## src/rtl/ts_pkg.sv

```systemverilog
// ts_pkg: shared constants and types for the MPEG2-TS packet monitor.
//   PKT_LEN / SYNC_BYTE      packet framing
//   LOCK_THRESH / UNLOCK_THRESH  sync lock hysteresis
//   CNT_WIDTH                QoS counter width
//   NULL_PID                 stuffing PID, never CC-checked
//   HDR_B1..HDR_B3           packet offsets of the header bytes after sync
//   sync_state_e             sync lock FSM states
package ts_pkg;
    localparam int          PKT_LEN       = 188;
    localparam logic [7:0]  SYNC_BYTE     = 8'h47;
    localparam int          LOCK_THRESH   = 3;
    localparam int          UNLOCK_THRESH = 3;
    localparam int          CNT_WIDTH     = 16;
    localparam logic [12:0] NULL_PID      = 13'h1FFF;

    // Header byte offsets within a packet (byte 0 is the sync byte).
    localparam int HDR_B1 = 1;  // TEI, PUSI, PID[12:8]
    localparam int HDR_B2 = 2;  // PID[7:0]
    localparam int HDR_B3 = 3;  // AFC, CC

    typedef enum logic [1:0] {
        HUNT   = 2'd0,
        VERIFY = 2'd1,
        LOCK   = 2'd2
    } sync_state_e;
endpackage

```

## src/rtl/ts_sync_lock.sv

```systemverilog
// ts_sync_lock: packet alignment FSM for a {sync,byte} TS stream.
//   Tracks byte position within a packet and hunts/verifies/locks on the
//   sync byte seen at each packet boundary (pos == 0).
// Ports:
//   clk, rstn      clock, async active-low reset
//   valid_in       a byte is offered this cycle
//   data_in[8:0]   [8] sync flag, [7:0] TS byte
//   lock           FSM currently in LOCK
//   pos            position of the byte offered this cycle
//   sync_loss      comb pulse: this byte forces LOCK -> HUNT
//   bad_boundary   comb pulse: bad sync at a boundary while locked
//   emit           comb: this byte belongs to the locked output stream
module ts_sync_lock
    import ts_pkg::*;
#(
    parameter int         P_LEN    = PKT_LEN,
    parameter logic [7:0] P_SYNC   = SYNC_BYTE,
    parameter int         P_LOCK   = LOCK_THRESH,
    parameter int         P_UNLOCK = UNLOCK_THRESH,
    localparam int        POS_W    = $clog2(P_LEN)
) (
    input  logic             clk,
    input  logic             rstn,
    input  logic             valid_in,
    input  logic [8:0]       data_in,
    output logic             lock,
    output logic [POS_W-1:0] pos,
    output logic             sync_loss,
    output logic             bad_boundary,
    output logic             emit
);
    localparam int GW = $clog2(P_LOCK + 1);
    localparam int MW = $clog2(P_UNLOCK + 1);

    sync_state_e      state_q, state_d;
    logic [POS_W-1:0] pos_q, pos_d;
    logic [GW-1:0]    good_q, good_d;
    logic [MW-1:0]    miss_q, miss_d;

    logic             good;
    logic             at_bnd;
    logic [POS_W-1:0] pos_inc;

    always_ff @(posedge clk or negedge rstn) begin
        if (!rstn) begin
            state_q <= HUNT;
            pos_q   <= '0;
            good_q  <= '0;
            miss_q  <= '0;
        end else begin
            state_q <= state_d;
            pos_q   <= pos_d;
            good_q  <= good_d;
            miss_q  <= miss_d;
        end
    end

    always_comb begin
        good         = data_in[8] && (data_in[7:0] == P_SYNC);
        at_bnd       = (pos_q == '0);
        pos_inc      = (pos_q == POS_W'(P_LEN - 1)) ? '0 : pos_q + 1'b1;
        state_d      = state_q;
        pos_d        = pos_q;
        good_d       = good_q;
        miss_d       = miss_q;
        sync_loss    = 1'b0;
        bad_boundary = 1'b0;

        if (valid_in) begin
            unique case (state_q)
                HUNT: begin
                    // Every byte is a candidate boundary until one is good.
                    if (good) begin
                        state_d = VERIFY;
                        pos_d   = POS_W'(1);
                        good_d  = GW'(1);
                    end
                end
                VERIFY: begin
                    if (!at_bnd) begin
                        pos_d = pos_inc;
                    end else if (good) begin
                        pos_d  = POS_W'(1);
                        good_d = good_q + 1'b1;
                        if (int'(good_q) + 1 == P_LOCK) begin
                            state_d = LOCK;
                            miss_d  = '0;
                        end
                    end else begin
                        state_d = HUNT;
                        pos_d   = '0;
                        good_d  = '0;
                    end
                end
                LOCK: begin
                    pos_d = pos_inc;
                    if (at_bnd) begin
                        if (good) begin
                            miss_d = '0;
                        end else begin
                            // Bad boundaries below threshold keep alignment.
                            bad_boundary = 1'b1;
                            miss_d       = miss_q + 1'b1;
                            if (int'(miss_q) + 1 == P_UNLOCK) begin
                                state_d   = HUNT;
                                pos_d     = '0;
                                good_d    = '0;
                                miss_d    = '0;
                                sync_loss = 1'b1;
                            end
                        end
                    end
                end
                default: begin
                    state_d = HUNT;
                    pos_d   = '0;
                end
            endcase
        end
    end

    // The byte that enters LOCK is emitted; the byte that drops it is not.
    assign emit = valid_in && (state_d == LOCK);
    assign lock = (state_q == LOCK);
    assign pos  = pos_q;
endmodule

```

## src/rtl/ts_packet_monitor.sv

```systemverilog
// ts_packet_monitor: aligns a {sync,byte} MPEG2-TS stream, re-emits it with
// SOP/EOP markers, decodes headers, checks CC of one PID and keeps QoS counts.
// Ports:
//   clk, rstn        clock, async active-low reset
//   data_in[8:0]     [8] sync flag, [7:0] TS byte;  valid_in qualifies it
//   pid_sel[12:0]    PID whose continuity counter is checked
//   data_out/valid_out/sop_out/eop_out   aligned stream, 1-cycle latency
//   lock             sync FSM in LOCK
//   hdr_valid        pulse with byte 3 on data_out; pid/cc/tei/pusi_out updated
//   cc_err           pulse with hdr_valid on a CC discontinuity of pid_sel
//   sync_loss        pulse when LOCK is lost
//   pkt_count        packets completed in LOCK (saturating)
//   err_count        CC errors + bad boundaries in LOCK (saturating)
module ts_packet_monitor
    import ts_pkg::*;
#(
    parameter int CNT_W = CNT_WIDTH
) (
    input  logic             clk,
    input  logic             rstn,
    input  logic [8:0]       data_in,
    input  logic             valid_in,
    input  logic [12:0]      pid_sel,
    output logic [7:0]       data_out,
    output logic             valid_out,
    output logic             sop_out,
    output logic             eop_out,
    output logic             lock,
    output logic             hdr_valid,
    output logic [12:0]      pid_out,
    output logic [3:0]       cc_out,
    output logic             tei_out,
    output logic             pusi_out,
    output logic             cc_err,
    output logic             sync_loss,
    output logic [CNT_W-1:0] pkt_count,
    output logic [CNT_W-1:0] err_count
);
    localparam int POS_W = $clog2(PKT_LEN);

    logic [POS_W-1:0] pos;
    logic             lock_w, sync_loss_w, bad_bnd, emit;

    ts_sync_lock u_sync (
        .clk          (clk),
        .rstn         (rstn),
        .valid_in     (valid_in),
        .data_in      (data_in),
        .lock         (lock_w),
        .pos          (pos),
        .sync_loss    (sync_loss_w),
        .bad_boundary (bad_bnd),
        .emit         (emit)
    );

    logic [7:0]       data_out_q, data_out_d;
    logic             valid_out_q, valid_out_d, sop_q, sop_d, eop_q, eop_d;
    logic             hdr_valid_q, hdr_valid_d;
    logic [12:0]      pid_out_q, pid_out_d;
    logic [3:0]       cc_out_q, cc_out_d;
    logic             tei_q, tei_d, pusi_q, pusi_d;
    logic             cc_err_q, cc_err_d, sync_loss_q, sync_loss_d;
    logic [CNT_W-1:0] pkt_count_q, pkt_count_d, err_count_q, err_count_d;
    // Header fields collected from bytes 1..2 before publishing at byte 3.
    logic             tei_cap_q, tei_cap_d, pusi_cap_q, pusi_cap_d;
    logic [4:0]       pid_hi_q, pid_hi_d;
    logic [7:0]       pid_lo_q, pid_lo_d;
    logic             cc_seen_q, cc_seen_d;
    logic [3:0]       cc_last_q, cc_last_d;
    logic [12:0]      pid_sel_q;

    logic [7:0]  byte_in;
    logic [12:0] cur_pid;
    logic [3:0]  cc_exp;
    logic        seen_eff, hdr_now;

    always_ff @(posedge clk or negedge rstn) begin
        if (!rstn) begin
            data_out_q  <= '0;
            valid_out_q <= 1'b0;
            sop_q       <= 1'b0;
            eop_q       <= 1'b0;
            hdr_valid_q <= 1'b0;
            pid_out_q   <= '0;
            cc_out_q    <= '0;
            tei_q       <= 1'b0;
            pusi_q      <= 1'b0;
            cc_err_q    <= 1'b0;
            sync_loss_q <= 1'b0;
            pkt_count_q <= '0;
            err_count_q <= '0;
            tei_cap_q   <= 1'b0;
            pusi_cap_q  <= 1'b0;
            pid_hi_q    <= '0;
            pid_lo_q    <= '0;
            cc_seen_q   <= 1'b0;
            cc_last_q   <= '0;
            pid_sel_q   <= '0;
        end else begin
            data_out_q  <= data_out_d;
            valid_out_q <= valid_out_d;
            sop_q       <= sop_d;
            eop_q       <= eop_d;
            hdr_valid_q <= hdr_valid_d;
            pid_out_q   <= pid_out_d;
            cc_out_q    <= cc_out_d;
            tei_q       <= tei_d;
            pusi_q      <= pusi_d;
            cc_err_q    <= cc_err_d;
            sync_loss_q <= sync_loss_d;
            pkt_count_q <= pkt_count_d;
            err_count_q <= err_count_d;
            tei_cap_q   <= tei_cap_d;
            pusi_cap_q  <= pusi_cap_d;
            pid_hi_q    <= pid_hi_d;
            pid_lo_q    <= pid_lo_d;
            cc_seen_q   <= cc_seen_d;
            cc_last_q   <= cc_last_d;
            pid_sel_q   <= pid_sel;
        end
    end

    always_comb begin
        byte_in     = data_in[7:0];
        cur_pid     = {pid_hi_q, pid_lo_q};
        hdr_now     = emit && (pos == POS_W'(HDR_B3));
        // CC history is only meaningful for the current pid_sel while locked.
        seen_eff    = cc_seen_q && lock_w && (pid_sel == pid_sel_q);
        cc_exp      = byte_in[4] ? cc_last_q + 4'd1 : cc_last_q;

        data_out_d  = emit ? byte_in : data_out_q;
        valid_out_d = emit;
        sop_d       = emit && (pos == '0);
        eop_d       = emit && (pos == POS_W'(PKT_LEN - 1));
        hdr_valid_d = hdr_now;
        pid_out_d   = pid_out_q;
        cc_out_d    = cc_out_q;
        tei_d       = tei_q;
        pusi_d      = pusi_q;
        cc_err_d    = 1'b0;
        sync_loss_d = sync_loss_w;
        tei_cap_d   = tei_cap_q;
        pusi_cap_d  = pusi_cap_q;
        pid_hi_d    = pid_hi_q;
        pid_lo_d    = pid_lo_q;
        cc_seen_d   = seen_eff;
        cc_last_d   = cc_last_q;
        pkt_count_d = pkt_count_q;
        err_count_d = err_count_q;

        if (emit && pos == POS_W'(HDR_B1)) begin
            tei_cap_d  = byte_in[7];
            pusi_cap_d = byte_in[6];
            pid_hi_d   = byte_in[4:0];
        end
        if (emit && pos == POS_W'(HDR_B2)) begin
            pid_lo_d = byte_in;
        end
        if (hdr_now) begin
            pid_out_d = cur_pid;
            cc_out_d  = byte_in[3:0];
            tei_d     = tei_cap_q;
            pusi_d    = pusi_cap_q;
            if (cur_pid == pid_sel && cur_pid != NULL_PID) begin
                cc_err_d  = seen_eff && (byte_in[3:0] != cc_exp);
                cc_seen_d = 1'b1;
                cc_last_d = byte_in[3:0];
            end
        end

        if (eop_d && pkt_count_q != '1) pkt_count_d = pkt_count_q + 1'b1;
        // Both error sources together still count once.
        if ((bad_bnd || cc_err_d) && err_count_q != '1) err_count_d = err_count_q + 1'b1;
    end

    assign data_out  = data_out_q;
    assign valid_out = valid_out_q;
    assign sop_out   = sop_q;
    assign eop_out   = eop_q;
    assign lock      = lock_w;
    assign hdr_valid = hdr_valid_q;
    assign pid_out   = pid_out_q;
    assign cc_out    = cc_out_q;
    assign tei_out   = tei_q;
    assign pusi_out  = pusi_q;
    assign cc_err    = cc_err_q;
    assign sync_loss = sync_loss_q;
    assign pkt_count = pkt_count_q;
    assign err_count = err_count_q;
endmodule

```

## config.mk

```make
export PLATFORM = ihp-sg13g2
export DESIGN_NAME = ts_packet_monitor
export DESIGN_NICKNAME = d
export VERILOG_FILES = /design/src/rtl/ts_pkg.sv /design/src/rtl/ts_sync_lock.sv /design/src/rtl/ts_packet_monitor.sv
export SDC_FILE = /design/constraint.sdc
export NUM_CORES = 1
export LEC_CHECK = 0
export BUFFER_PORTS_ARGS = -buffer_cell sg13g2_buf_2
export CAP_MARGIN = 20
export CORE_UTILIZATION = 51
export CTS_CLUSTER_SIZE = 8
export DETAILED_ROUTE_END_ITERATION = 16
export GPL_TIMING_DRIVEN = 1
export PLACE_DENSITY_LB_ADDON = 0.08
export SLEW_MARGIN = 0
export SYNTH_ARGS = -nofsm -noshare
export SYNTH_HDL_FRONTEND = slang
export SYNTH_SLANG_ARGS = --single-unit
```

## constraint.sdc

```tcl
create_clock -name clk -period 1.6 [get_ports clk]
set_input_delay 0.08 -clock clk [delete_from_list [all_inputs] [get_ports clk]]
set_output_delay 0.08 -clock clk [all_outputs]
set_load 0.02 [all_outputs]
```

# ---- Word level (Yosys, flattened, before mapping)
# Index checks and enable logic that the tools add are counted.
dict set report totals {
  reg_bits 112
  latch_bits 0
  mem_bits_rw 0
  mem_bits_ro 0
  in_bits 25
  output_inout_bits 66
  elab_cells 122
  memories 0
}
dict set report classes {
  add_sub_neg 8
  multipliers 0
  div_mod_pow 0
  order_cmp 0
  eq_ne 23
  shift 0
  mux 45
  bitwise_logic 0
  n_reduce_logical 22
}
# cell count
set ops {}
lappend ops {{32-bit by 3-bit == test with 1-bit output (second input constant)} 2}
lappend ops {{8-bit two-way mux} 6}
lappend ops {{2-bit two-way mux} 20}
lappend ops {{16-bit by 1-bit adder with 16-bit output (second input constant)} 2}
lappend ops {{16-bit inequality test (second input constant)} 2}
lappend ops {{13-bit == test} 2}
lappend ops {{8-bit one-hot mux with 3 select lines} 1}
lappend ops {{8-bit by 2-bit == test with 1-bit output (second input constant)} 2}
lappend ops {{1-bit two-way mux} 14}
lappend ops {{1-bit logical AND} 13}
lappend ops {{13-bit inequality test (second input constant)} 1}
lappend ops {{2-bit by 1-bit inequality test with 1-bit output (second input constant)} 6}
lappend ops {{2-bit one-hot mux with 3 select lines} 2}
lappend ops {{8-bit by 1-bit adder with 8-bit output (second input constant)} 1}
lappend ops {{8-bit by 1-bit == test with 1-bit output (second input constant)} 1}
lappend ops {{8-bit by 7-bit == test with 1-bit output (second input constant)} 1}
lappend ops {{8-bit == test (second input constant)} 1}
lappend ops {{8-bit zero test} 1}
lappend ops {{7-bit AND reduction} 1}
lappend ops {{2-bit by 1-bit adder with 3-bit output (second input constant)} 2}
lappend ops {{6-bit AND reduction} 1}
lappend ops {{2-bit by 1-bit adder with 2-bit output (second input constant)} 2}
lappend ops {{4-bit by 1-bit adder with 4-bit output (second input constant)} 1}
lappend ops {{2-bit == test (second input constant)} 2}
lappend ops {{10 further kinds} 11}

# ---- Depth between registers and ports, before layout
# Gate-level depths: netlist of run 1.
dict set report logic_depth {
  word_depth 13
  mapped_depth 11
  ltp_nobuf 9
}

# ---- Modules after synthesis
# From an unflattened synthesis of run 1, not the netlist that was laid out.
dict set report hier_totals {
  cells_unflattened 577
  area_unflattened_um2 10717.6
}
# mod n_inst cells_each area_each_um2 seq_area_each_um2
set by_module_without_submodules {}
lappend by_module_without_submodules {ts_packet_monitor 1 453 8943.2 4800.9}
lappend by_module_without_submodules {ts_sync_lock 1 124 1774.4 685.8}

# ---- Worst setup path after synthesis of run 1
# No wires, ideal clock.
dict set report synth_timing {
  path_kind {register to register}
  startpoint {reg u_sync.pos_q[4], in the netlist u_sync.pos[4]}
  endpoint {reg pkt_count_q[12], in the netlist pkt_count[12]}
  setup_ps 130
  arrival_ps 1458
  required_ps 1470
  slack_ps 11
  stages_incl_launch_ff 11
  n_path_buf 3
  synth_period_minus_slack_ps 1589
  cell_sequence {dfrbpq_1 or4_1 or3_1 buf_2 nor4_1 o21ai_1 buf_2 or3_1 buf_1 nor4_1 xnor2_1}
}
dict set report synth_between {
  elab_chain_len 8
  word_cells_on_any_way 10
  cone_classes {2 x eq/ne; 4 x mux; 4 x reduce/logical}
}
# element line
set synth_rtl {}
lappend synth_rtl {{start, declared} ts_sync_lock.sv:36} ;# logic [POS_W-1:0] pos_q, pos_d;
lappend synth_rtl {{start signal, assigned} ts_sync_lock.sv:52} ;# pos_q <= pos_d;
lappend synth_rtl {{8-bit zero test} ts_sync_lock.sv:60} ;# at_bnd = (pos_q == '0);
lappend synth_rtl {{2-bit two-way mux, on equally long branches} {ts_sync_lock.sv:97, ts_sync_lock.sv:80}}
lappend synth_rtl {{2-bit one-hot mux with 3 select lines} ts_sync_lock.sv:70} ;# unique case (state_q)
lappend synth_rtl {{2-bit two-way mux} ts_sync_lock.sv:69} ;# if (valid_in) begin
lappend synth_rtl {{2-bit == test} ts_sync_lock.sv:123} ;# assign emit = valid_in && (state_d == LOCK);
lappend synth_rtl {{1-bit logical AND} ts_sync_lock.sv:123}
lappend synth_rtl {{1-bit logical AND (*)} ts_packet_monitor.sv:134} ;# eop_d = emit && (pos == POS_W'(PKT_LEN - 1));
lappend synth_rtl {{1-bit logical AND (*)} ts_packet_monitor.sv:171} ;# if (eop_d && pkt_count_q != '1) pkt_count_d = pkt_count_q + 1'b1;
lappend synth_rtl {{end signal, assigned} ts_packet_monitor.sv:111} ;# pkt_count_q <= pkt_count_d;
lappend synth_rtl {{end, declared} ts_packet_monitor.sv:63} ;# logic [CNT_W-1:0] pkt_count_q, pkt_count_d, err_count_q, err_count_d;
# Mark *: on every way between the ends. The rest lies on a longest branch, timed or not.
# A chain may end at the register's enable or synchronous reset.

# ---- Worst setup path in the final report of run 1
dict set report layout_timing {
  startpoint {reg u_sync.pos_q[5], in the netlist u_sync.pos[5]}
  endpoint {reg pkt_count_q[12], in the netlist pkt_count[12]}
}
# The elaborated chain is that of the path after synthesis.

==> results.md, run 1 <==
- Status: finished with violations
- Failing checks: fanout limit, setup timing
- Starting DRT DRC Count: 155
- Diode count: 0
- Vias in the first global route: 4125
- CP delay by family, top: simple AND/OR/NAND/NOR gates
- Critical Path AT: 1.85 ns
- Final min period: 1.64 ns
- Standard-cell rows: 35
- DP Area: 0.0108 mm2
- Crit end category: register
- Worst slew margin: 89.2%
- Startpoint Class: register
- Clk Latency, worst-skew pair: 0.34 ns
- Slew @ Worst Pin: ~0.27 ns
- Max IR drop VDD: 5.77 mV
- Yosys warnings: 1
- Final Max Tran Viols: 0
- Area leader, netlist: dfrbpq_1
- Worst hold path type: in2reg
- Tot Pwr: about 7.4 mW
- Share of cells above drive strength 1: between 20% and 30%
- Initial antenna violation count: 0
- Die Span Y: about 170 um
- Critical-path top delay cell: or4_1
- GRT Resource Usage Total: under 10%
- Initial cell density of the core: between 50% and 60%
- Final worst slack: -0.0421 ns
- Synth Instances: 470
- Util after Layout: 64.7%
- I/O Buffers: 90
- Setup Crit Path Kind: reg2reg
- Register area: 0.00549 mm2
- Vias: 3973
- CP Buf/Inv Count: 2
- Max Clock Skew: 0.00675 ns
- Layout Nets: 689
- # IOs: 91
- Net Count, Synth: 495
- Netlist cell types: 31
- Top area cells in the synthesized netlist: dfrbpq_1, mux2_1, xnor2_1, xor2_1, nand2_1
- DRT Wirelength: 18000 um
- Period utilization: 103%
- Clock transition at path regs: roughly 0.040 ns
- Pre-antenna DRT Iters: 4
- Design Area, Final: 0.0117 mm2
- Clock root buffer: buf_4
- DP Cell Count: 620
- Mean Syn Cell Area: 20.3 um2
- Multi-input combinational cell area: approximately 0.0038 mm2
- FMAX: 609 MHz
- Crit path largest cell delay: 0.23 ns
- H-tree levels: 4
- Top-area cell type share of the netlist area: 57.6%
- Grt ovf: 0
- Filler cells: roughly 900
- Max FO, Critical Path: 5
- Pwr/cell area: roughly 640 mW/mm2
- CP Data Required Time: 1.81 ns
- Most frequent cells in the layout: dfrbpq_1, buf_2, buf_1, mux2_1, xnor2_1
- Post-route insts no fill: 662
- Pins over their fanout limit: 1
- First-pass GRT wire length: 27600 um
- Max Cap Violations: 0
- Most common cell after layout, fill and taps aside: dfrbpq_1
- Cell Chain, Critical Path: or4_1 > buf_1 > or3_1 > nor4_2 > o21ai_1 > buf_1 > or3_2 > nor4_2 > xnor2_1
- Final ANT Viol Nets: 0
- GPL Wtd Cong: 0.452
- CTS Buf Count: 17
- Dpl hpwl: 14000 um
- Max clock buf depth: 2
- Die Width: 172 um
- Clock tree sinks: roughly 110
- Core ar.: 0.0180 mm2
- Drc violations: 0
- Fin. Hold Viols: 0
- Final setup vio count: 3
- Routed WL per cell: between 20 and 30 um
- Die area: between 0.02 and 0.03 mm2
- CTS tree: built
- # Taps: 0
- Layout Area Growth over Synthesis: 22.4%
- Via density: about 6.0
- Seq/Total Area, Yosys: 57.6%
- Synthesized cell area: 0.00953 mm2
- Yosys reg bits: 112
- Unrepaired setup endpoints after global routing: true
- Leak: approximately 470 nW
- Largest net degree at the start of global routing: 17
stage by stage:
| stage | hold slack [ns] | setup slack (ns) | TNS [ns] |
|---|---|---|---|
| CTS | 0.0721 | -0.0338 | -0.177 |
| global route | 0.0641 | -0.115 | -1.91 |
| global placement | 0.196 | -0.0334 | -0.222 |
| finish | 0.0835 | -0.0421 | -0.0768 |
| detailed placement | 0.199 | -0.0616 | -0.856 |
| floorplan | 0.112 | 0.0111 | 0 |
sequential cells by signal, summed over array words and instances, names as in the netlist, 4 cells and up:
register / flops
err_count: 16
pkt_count: 16
pid_out: 13
pid_sel_q: 13
data_out: 8
pid_lo_q: 8
u_sync.pos: 8
pid_hi_q: 5
cc_last_q: 4
cc_out: 4
layer usage:
metal	wire length (um)	GRT usage (%)	up-vias
Metal4	249	0	2
Metal5	2	0	-
Metal3	7380	12.4	55
Metal2	10300	21.3	1807
Metal1	-	-	2109
final timing paths:
check,startpoint,end,slack [ns],cells past startpoint
max reg2reg,u_sync.pos[5]$_DFFE_PN0P_,pkt_count[12]$_DFFE_PN0P_,-0.04,9
min in group asynchronous,rstn,cc_out[3]$_DFFE_PN0P_,0.11,2
min reg2reg,pkt_count[5]$_DFFE_PN0P_,pkt_count[5]$_DFFE_PN0P_,0.28,1
max in group asynchronous,rstn,data_out[4]$_DFFE_PN0P_,1.13,3
min,data_in[4],pid_hi_q[4]$_DFFE_PN0P_,0.08,3
max,u_sync.pos[5]$_DFFE_PN0P_,pkt_count[12]$_DFFE_PN0P_,-0.04,9
synthesized netlist by cell type:
| library cell | number |
|---|---|
| a22oi_1 | 5 |
| a21o_1 | 4 |
| o21ai_1 | 17 |
| nand2_2 | 1 |
| nor4_1 | 14 |
| and2_1 | 10 |
| and3_1 | 4 |
| xor2_1 | 27 |
| or4_1 | 5 |
| nand4_1 | 17 |
| mux2_1 | 51 |
| nor3_1 | 10 |
| buf_1 | 17 |
| nor2b_1 | 6 |
| buf_2 | 7 |
| a21oi_1 | 13 |
| dfrbpq_1 | 112 |
| nand2_1 | 28 |
| inv_1 | 18 |
| nor2_1 | 25 |
| nand3_1 | 18 |
| nand3b_1 | 4 |
| or2_1 | 6 |
| buf_4 | 3 |
| a221oi_1 | 2 |
| nand2b_1 | 6 |
| and4_1 | 7 |
| or3_1 | 2 |
| nor4_2 | 1 |
| inv_2 | 1 |
| xnor2_1 | 29 |
power breakdown:
| group | internal [mW] | total (mW) | switching, mW |
|---|---|---|---|
| Combinational | 0.637 | 1.34 | 0.702 |
| Clock | 0.755 | 1.39 | 0.633 |
| Sequential | 4.48 | 4.72 | 0.241 |
what timing repair did:
| action | 4_1_cts | 5_1_grt |
|---|---|---|
| endpoints found under the setup margin | 27 | 42 |
| hold endpoints to repair | 22 | 0 |
| pin swaps | 7 | 12 |
| hold buffers | 17 | 0 |
| setup buffers | 1 | 8 |
| gates resized for setup | 9 | 19 |
area by class of cell:
type                       instances  share of cell area [%]
inverter                          19                   0.902
clock buffer                      17                    3.36
multi-input combinational        312                    32.9
sequential                       112                    47.0
timing repair buffer             202                    15.8
cell families (layout without fill, tap and decap cells):
kind of cell	count (synthesis)	in the layout	synth area share, %
simple gates	164	164	16.4
flops	112	112	57.6
xor+xnor	56	56	8.53
mux	51	51	9.71
buf+inv	46	238	3.52
compound gates	41	41	4.26
tightest hold or removal path: stages:
cell	delay [ns]
buf_2	0.06
buf_2	0.12
mux2_1	0.12
Power figures use the tool's default switching activity.
==> run 2: changes to the inputs <==
--- a/config.mk
+++ b/config.mk
@@ -7,7 +7,7 @@
 export LEC_CHECK = 0
 export BUFFER_PORTS_ARGS = -buffer_cell sg13g2_buf_2
 export CAP_MARGIN = 20
-export CORE_UTILIZATION = 51
+export CORE_UTILIZATION = 52
 export CTS_CLUSTER_SIZE = 8
 export DETAILED_ROUTE_END_ITERATION = 16
 export GPL_TIMING_DRIVEN = 1
@@ -15,4 +15,5 @@
 export SLEW_MARGIN = 0
 export SYNTH_ARGS = -nofsm -noshare
 export SYNTH_HDL_FRONTEND = slang
+export SYNTH_HIERARCHICAL = 1
 export SYNTH_SLANG_ARGS = --single-unit
==> results.md, run 2 <==
- Post-route insts no fill: 793 (+20%)
- Final min period: 1.72 ns (+0.0801 ns)
- FF-to-FF setup slack: -0.12 ns (-0.08 ns)
- Dpl hpwl: 16100 um (+15%)
- Clock tree sinks: 112 (unchanged)
- Share of cells above drive strength 1: 21.8% (+0.21 points)
- Core ar.: 0.0200 mm2 (+11%)
- # Taps: 0 (unchanged)
- CP Buf/Inv Count: 3 (+1)
- Tot Pwr: 7.12 mW (-4.4%)
- Netlist cell types: 37 (+19%)
- Standard-cell rows: 37 (+5.7%)
- Layout Nets: 805 (+17%)
- Design Area, Final: 0.0134 mm2 (+15%)
- Final setup vio count: 51 (+48)
- WL Metal3: 8970 um (+22%)
- Top-area cell type share of the netlist area: 51.2% (-6.4 points)
- Final worst slack: -0.122 ns (-0.0801 ns)
- Clock root buffer: buf_8
- Diode count: 0 (unchanged)
- Slew @ Worst Pin: 0.310 ns (+0.0394 ns)
- Pins over their fanout limit: 1 (unchanged)
- Initial cell density of the core: 53.6% (+0.73 points)
- Most instantiated cells after synthesis: dfrbpq_1, mux2_1, nand2_1
- Synth Instances: 577 (+23%)
- GRT Resource Usage Total: 9.20% (+1.0 points)
- Startpoint Class: register
- Final ANT Viol Nets: 0 (unchanged)
- Critical-path top delay cell: dfrbpq_2
- DRT Wirelength: 21500 um (+20%)
- GPL Wtd Cong: 0.493 (+9.0%)
- Drc violations: 0 (unchanged)
- Pwr/cell area: 530 mW/mm2 (-17%)
- Routed wl Metal4: 528 um (+110%)
- Crit end category: register
- CTS tree: built
- Period utilization: 108% (+5.0 points)
- Max IR drop VDD: 8.06 mV (+40%)
- Largest net degree at the start of global routing: 17 (unchanged)
- Unrepaired setup endpoints after global routing: true
- Failing checks: fanout limit, setup timing
- Setup Crit Path Kind: reg2reg
- Metal2 wire length: 12000 um (+16%)
- Die Width: 179 um (+4.0%)
- H-tree levels: 4 (unchanged)
- Starting DRT DRC Count: 333 (+110%)
- Util after Layout: 67.2% (+2.4 points)
- Top area cells in the synthesized netlist: dfrbpq_1, mux2_1, xnor2_1, nand3_1, nand2_1
- Pre-antenna DRT Iters: 4 (unchanged)
- Synthesized cell area: 0.0107 mm2 (+12%)
- Critical Path AT: 1.90 ns (+0.05 ns)
- # IOs: 91 (unchanged)
- Crit path largest cell delay: 0.18 ns (-0.05 ns)
- Max Cap Violations: 0 (unchanged)
- Most frequent cells in the layout: dfrbpq_1, buf_2, buf_1, mux2_1
- Layout Area Growth over Synthesis: 25.3%
- Worst slew margin: 87.6% (-1.6 points)
- Cell depth of the worst flop-to-flop path: 12 (+3)
- Cell Chain, Critical Path: nor4_2 > and2_2 > nand4_1 > a21oi_2 > buf_2 > nand2_2 > nor4_2 > nand3b_1 > buf_8 > buf_8 > or4_1 > nand4_1
- Most common cell after layout, fill and taps aside: dfrbpq_1
- Yosys reg bits: 112 (unchanged)
- Max FO, Critical Path: 8 (+3)
- First-pass GRT wire length: 33700 um (+22%)
- Yosys warnings: 4 (+3)
- DP Area: 0.0120 mm2 (+11%)
- Fin. Hold Viols: 0 (unchanged)
- Area leader, netlist: dfrbpq_1
- Place WS: -0.152 ns (-0.0899 ns)
- Final Max Tran Viols: 0 (unchanged)
- Largest family of logic cells by synthesized area: simple AND/OR/NAND/NOR gates
- Leak: 512 nW (+8.9%)
- Clock transition at path regs: 0.03 ns (about the same)
- CP delay by family, top: simple AND/OR/NAND/NOR gates
- Initial antenna violation count: 0 (unchanged)
- I/O Buffers: 90 (unchanged)
- R2R Path End: err_count[11]$_DFFE_PN0P_
- Max Clock Skew: 0.00598 ns (-0.000763 ns)
- CP Data Required Time: 1.78 ns (-0.03 ns)
- Seq/Total Area, Yosys: 51.2% (-6.4 points)
- Most frequent cell after synthesis: dfrbpq_1
- Net Count, Synth: 602 (+22%)
- Via density: 6.15 (+2.5%)
- Area share of xor/xnor cells in the synthesized design: 5.82% (-2.7 points)
- Die area: 0.0319 mm2 (+8.2%)
- Vias in the first global route: 5069 (+23%)
- Grt ovf: 0 (unchanged)
- Vias: 4879 (+23%)
- Die Span Y: 179 um (+4.0%)
- Mean Syn Cell Area: 18.6 um2 (-8.4%)
- Top FF cell, synth: dfrbpq_1
- Routed WL per cell: 27.1 um (about the same)
- Worst hold path type: in2async
- DP Cell Count: 737 (+19%)
- Max clock buf depth: 2 (unchanged)
- Clk Latency, worst-skew pair: 0.30 ns (-0.04 ns)
- Reg2reg start: u_sync/pos[4]$_DFFE_PN0P_
- Compound-Gate Fraction of Synth Area: 6.57% (+2.3 points)
- Simple-gate share of the synthesized area: 22.2% (+5.8 points)
- Status: finished with violations
- Post-synthesis mux area share: 8.80% (-0.91 points)
- CTS Buf Count: 17 (unchanged)
- FMAX: 581 MHz (-4.6%)
-- run 2: cell count changes in the layout (fill, tap and decap cells not counted), sizes merged, moves of 6 or more --
cell	change
nand3	+23
a221oi	+8
a21oi	+7
o21ai	+14
or3	+6
nand4	+10
nor2b	+10
xnor2	+7
nand2	+15
xor2	-20
nor2	+6
or4	+11
buf	+37
-- run 2: area by class of cell --
type                    count  area (um2)
flip-flops and latches    112        5500
inverters                  23         129
repair buffers            220        2220
clock buffers              32         858
fillers                   944        6570
multi-input cells         406        4730
-- run 2: per-stage QoR --
step	hold WS [ns]	setup TNS [ns]
2_1_floorplan	0.112	-0.695
3_3_place_gp	0.199	-4.95
3_5_place_dp	0.198	-5.64
4_1_cts	0.0449	-0.564
5_1_grt	0.0611	-8.02
6_report	0.0538	-2.69
-- run 2: worst max-delay path by stage --
stage | startpoint | endpoint | slack (ns) | depth (start not counted)
2_1_floorplan | u_sync/pos[4]$_DFFE_PN0P_ | pkt_count[9]$_DFFE_PN0P_ | -0.11 | 11
6_report | u_sync/pos[4]$_DFFE_PN0P_ | err_count[11]$_DFFE_PN0P_ | -0.12 | 12
4_1_cts | u_sync/pos[4]$_DFFE_PN0P_ | err_count[3]$_DFFE_PN0P_ | -0.05 | 12
3_3_place_gp | data_in[1] | pkt_count[9]$_DFFE_PN0P_ | -0.14 | 12
3_5_place_dp | data_in[1] | pkt_count[4]$_DFFE_PN0P_ | -0.15 | 12
5_1_grt | u_sync/pos[1]$_DFFE_PN0P_ | pkt_count[9]$_DFFE_PN0P_ | -0.21 | 11
-- run 2: what timing repair did --
item                                    4_1_cts  5_1_grt
gates resized for setup                       6       30
endpoints found under the hold margin        13        0
hold buffers                                 13        0
setup buffers                                 4       10
pin swaps                                     3        6
endpoints found under the setup margin       52       74
-- run 2: logic make-up (layout without fill, tap and decap cells) --
group,Yosys count,in the layout
and+or+nand+nor,243,243
DFF,112,112
AOI/OAI and AO/OA,68,68
buffers and inverters,59,275
muxes,52,52
xor gates and xnor gates,43,43
-- run 2: worst reg2reg max path: stages (launching register included) --
cell and delay, ns:
dfrbpq_2 0.18, nor4_2 0.16, and2_2 0.15, nand4_1 0.16, a21oi_2 0.12, buf_2 0.11
nand2_2 0.06, nor4_2 0.09, nand3b_1 0.14, buf_8 0.14, buf_8 0.09, or4_1 0.16
nand4_1 0.05
-- run 2: per-layer routing --
layer | share of wire, % | track usage, %
Metal2 | 56 | 24.2
Metal3 | 42 | 13.6
Metal4 | 2.5 | 0.142
Metal5 | 0 | 0
-- run 2: power by group --
| part | internal (mW) | switching [mW] |
|---|---|---|
| Combinational | 0.280 | 0.428 |
| Clock | 1.60 | 0.817 |
| Sequential | 3.93 | 0.0647 |
==> run 3: changes to the inputs <==
--- a/config.mk
+++ b/config.mk
@@ -7,11 +7,13 @@
 export LEC_CHECK = 0
 export BUFFER_PORTS_ARGS = -buffer_cell sg13g2_buf_2
 export CAP_MARGIN = 20
+export CORE_MARGIN = 18
 export CORE_UTILIZATION = 52
 export CTS_CLUSTER_SIZE = 8
 export DETAILED_ROUTE_END_ITERATION = 16
 export GPL_TIMING_DRIVEN = 1
 export PLACE_DENSITY_LB_ADDON = 0.08
+export REMOVE_ABC_BUFFERS = 1
 export SLEW_MARGIN = 0
 export SYNTH_ARGS = -nofsm -noshare
 export SYNTH_HDL_FRONTEND = slang
==> results.md, run 3 (synthesized netlist as in run 2, its figures left out) <==
- Initial antenna violation count: 0 (unchanged)
- Dpl hpwl: 16600 um (+2.6%)
- Post-route insts no fill: 800 (+0.88%)
- WL Metal3: 9140 um (+1.9%)
- Layout Nets: 827 (+2.7%)
- Diode count: 0 (unchanged)
- Max Cap Violations: 0 (unchanged)
- GRT Resource Usage Total: 9.32% (+0.12 points)
- Metal2 wire length: 12200 um (+1.7%)
- Largest net degree at the start of global routing: 17 (unchanged)
- Standard-cell rows: 37 (unchanged)
- Fin. Hold Viols: 0 (unchanged)
- CTS tree: built
- Status: finished with violations
- Clk Latency, worst-skew pair: 0.30 ns (about the same)
- H-tree levels: 4 (unchanged)
- Die Width: 180 um (+0.56%)
- FMAX: 577 MHz (-0.58%)
- DR top layer: Metal4
- # Taps: 0 (unchanged)
- Worst slew margin: 89.9% (+2.2 points)
- Vias: 5063 (+3.8%)
- Initial cell density of the core: 53.6% (unchanged)
- Max clock buf depth: 2 (unchanged)
- Fin Setup TNS: -4.23 ns (-1.54 ns)
- Die area: 0.0322 mm2 (+1.1%)
- Hold WS: 0.0546 ns (+0.000784 ns)
- Filler cells: 910 (-3.6%)
- Max FO, Critical Path: 5 (-3)
- Grt ovf: 0 (unchanged)
- Final ANT Viol Nets: 0 (unchanged)
- Routed wl Metal4: 698 um (+32%)
- # IOs: 91 (unchanged)
- Tot Pwr: 7.00 mW (-1.7%)
- Starting DRT DRC Count: 322 (-3.3%)
- Vias in the first global route: 5140 (+1.4%)
- First-pass GRT wire length: 34400 um (+2.0%)
- GPL Wtd Cong: 0.494 (+0.26%)
- Unrepaired setup endpoints after global routing: true
- Clock root buffer: buf_8
- Die Span Y: 180 um (+0.56%)
- Final Max Tran Viols: 0 (unchanged)
- Worst hold path type: in2reg
- Final setup vio count: 67 (+31%)
- Period utilization: 108% (+0.63 points)
- Share of cells above drive strength 1: 23.0% (+1.2 points)
- CTS Buf Count: 17 (unchanged)
- Slew @ Worst Pin: 0.254 ns (-0.0553 ns)
- Most frequent cells in the layout: dfrbpq_1, buf_2, buf_1, mux2_1, nand3_1
- Final worst slack: -0.132 ns (-0.0100 ns)
- Clock tree sinks: 112 (unchanged)
- Clock transition at path regs: 0.03 ns (about the same)
- Place WS: -0.226 ns (-0.0747 ns)
- Core ar.: 0.0200 mm2 (unchanged)
- Pins over their fanout limit: 1 (unchanged)
- DRT Wirelength: 22100 um (+2.6%)
- Via density: 6.33 (+2.9%)
- Max Clock Skew: 0.00825 ns (+0.00226 ns)
- Final min period: 1.73 ns (+0.0100 ns)
- I/O Buffers: 90 (unchanged)
- Critical Path AT: 1.91 ns (about the same)
- DP Cell Count: 747 (+1.4%)
- Startpoint Class: register
- Drc violations: 0 (unchanged)
- Routed WL per cell: 27.6 um (+1.7%)
- Crit end category: register
- Leak: 510 nW (-0.50%)
- Max IR drop VDD: 13.9 mV (+72%)
- Failing checks: fanout limit, setup timing
- Pre-antenna DRT Iters: 5 (+1)
- Pwr/cell area: 516 mW/mm2 (-2.6%)
- CP Data Required Time: 1.78 ns (about the same)
- Setup Crit Path Kind: reg2reg
- Layout Area Growth over Synthesis: 26.5%
[run 3: final cells by class]
class	count	area [um2]	area share, %
clock buffers	17	749	5.53
repair buffers	242	2430	18.0
flip-flops and latches	112	5490	40.5
inverters	23	132	0.977
multi-input cells	406	4750	35.1
[run 3: metrics by stage]
| stage | cell area (um2) | util [%] |
|---|---|---|
| final | 13600 | 67.8 |
| after global routing | 13600 | 67.8 |
| after CTS | 13200 | 66.2 |
| after detailed placement | 12000 | 60.2 |
| after global placement | 12000 | 60.2 |
| after floorplan | 10300 | - |
[run 3: worst paths after layout]
check | from | endpoint | slack (ns) | cells past startpoint
worst min register to register | pkt_count[10]$_DFFE_PN0P_ | pkt_count[10]$_DFFE_PN0P_ | 0.29 | 1
min in group asynchronous | rstn | err_count[3]$_DFFE_PN0P_ | 0.16 | 2
max in group asynchronous | rstn | pid_sel_q[0]$_DFF_PN0_ | 1.03 | 3
worst max-delay path | u_sync/pos[7]$_DFFE_PN0P_ | pkt_count[9]$_DFFE_PN0P_ | -0.13 | 10
worst max register to register | u_sync/pos[7]$_DFFE_PN0P_ | pkt_count[9]$_DFFE_PN0P_ | -0.13 | 10
worst min-delay path | valid_in | u_sync/state_q[1]$_DFF_PN0_ | 0.05 | 3
[run 3: critical path: stages, from the launching register on]
cell and delay, ns:
dfrbpq_2 0.19, nor4_2 0.16, and2_1 0.13, nand4_1 0.15, a21oi_2 0.15, nand2b_1 0.12
or4_1 0.19, a21oi_2 0.12, and3_1 0.18, nand3_1 0.12, xnor2_1 0.11
[run 3: metal layers]
metal / track usage [%] / vias up
Metal5: 0 / -
Metal1: - / 2580
Metal4: 0.281 / 0
Metal2: 24.4 / 2354
Metal3: 13.8 / 129
[run 3: where the power goes]
part / internal (mW) / switching (mW)
logic: 0.288 / 0.447
registers: 3.92 / 0.0638
clock network: 1.50 / 0.780
total: 5.71 / 1.29
[run 3: repair_timing]
| item | 4_1_cts | 5_1_grt |
|---|---|---|
| setup buffers | 15 | 11 |
| setup endpoints to repair | 69 | 81 |
| hold buffers | 13 | 0 |
| endpoints found under the hold margin | 13 | 0 |
| pin swaps | 19 | 15 |
| gates resized for setup | 20 | 41 |
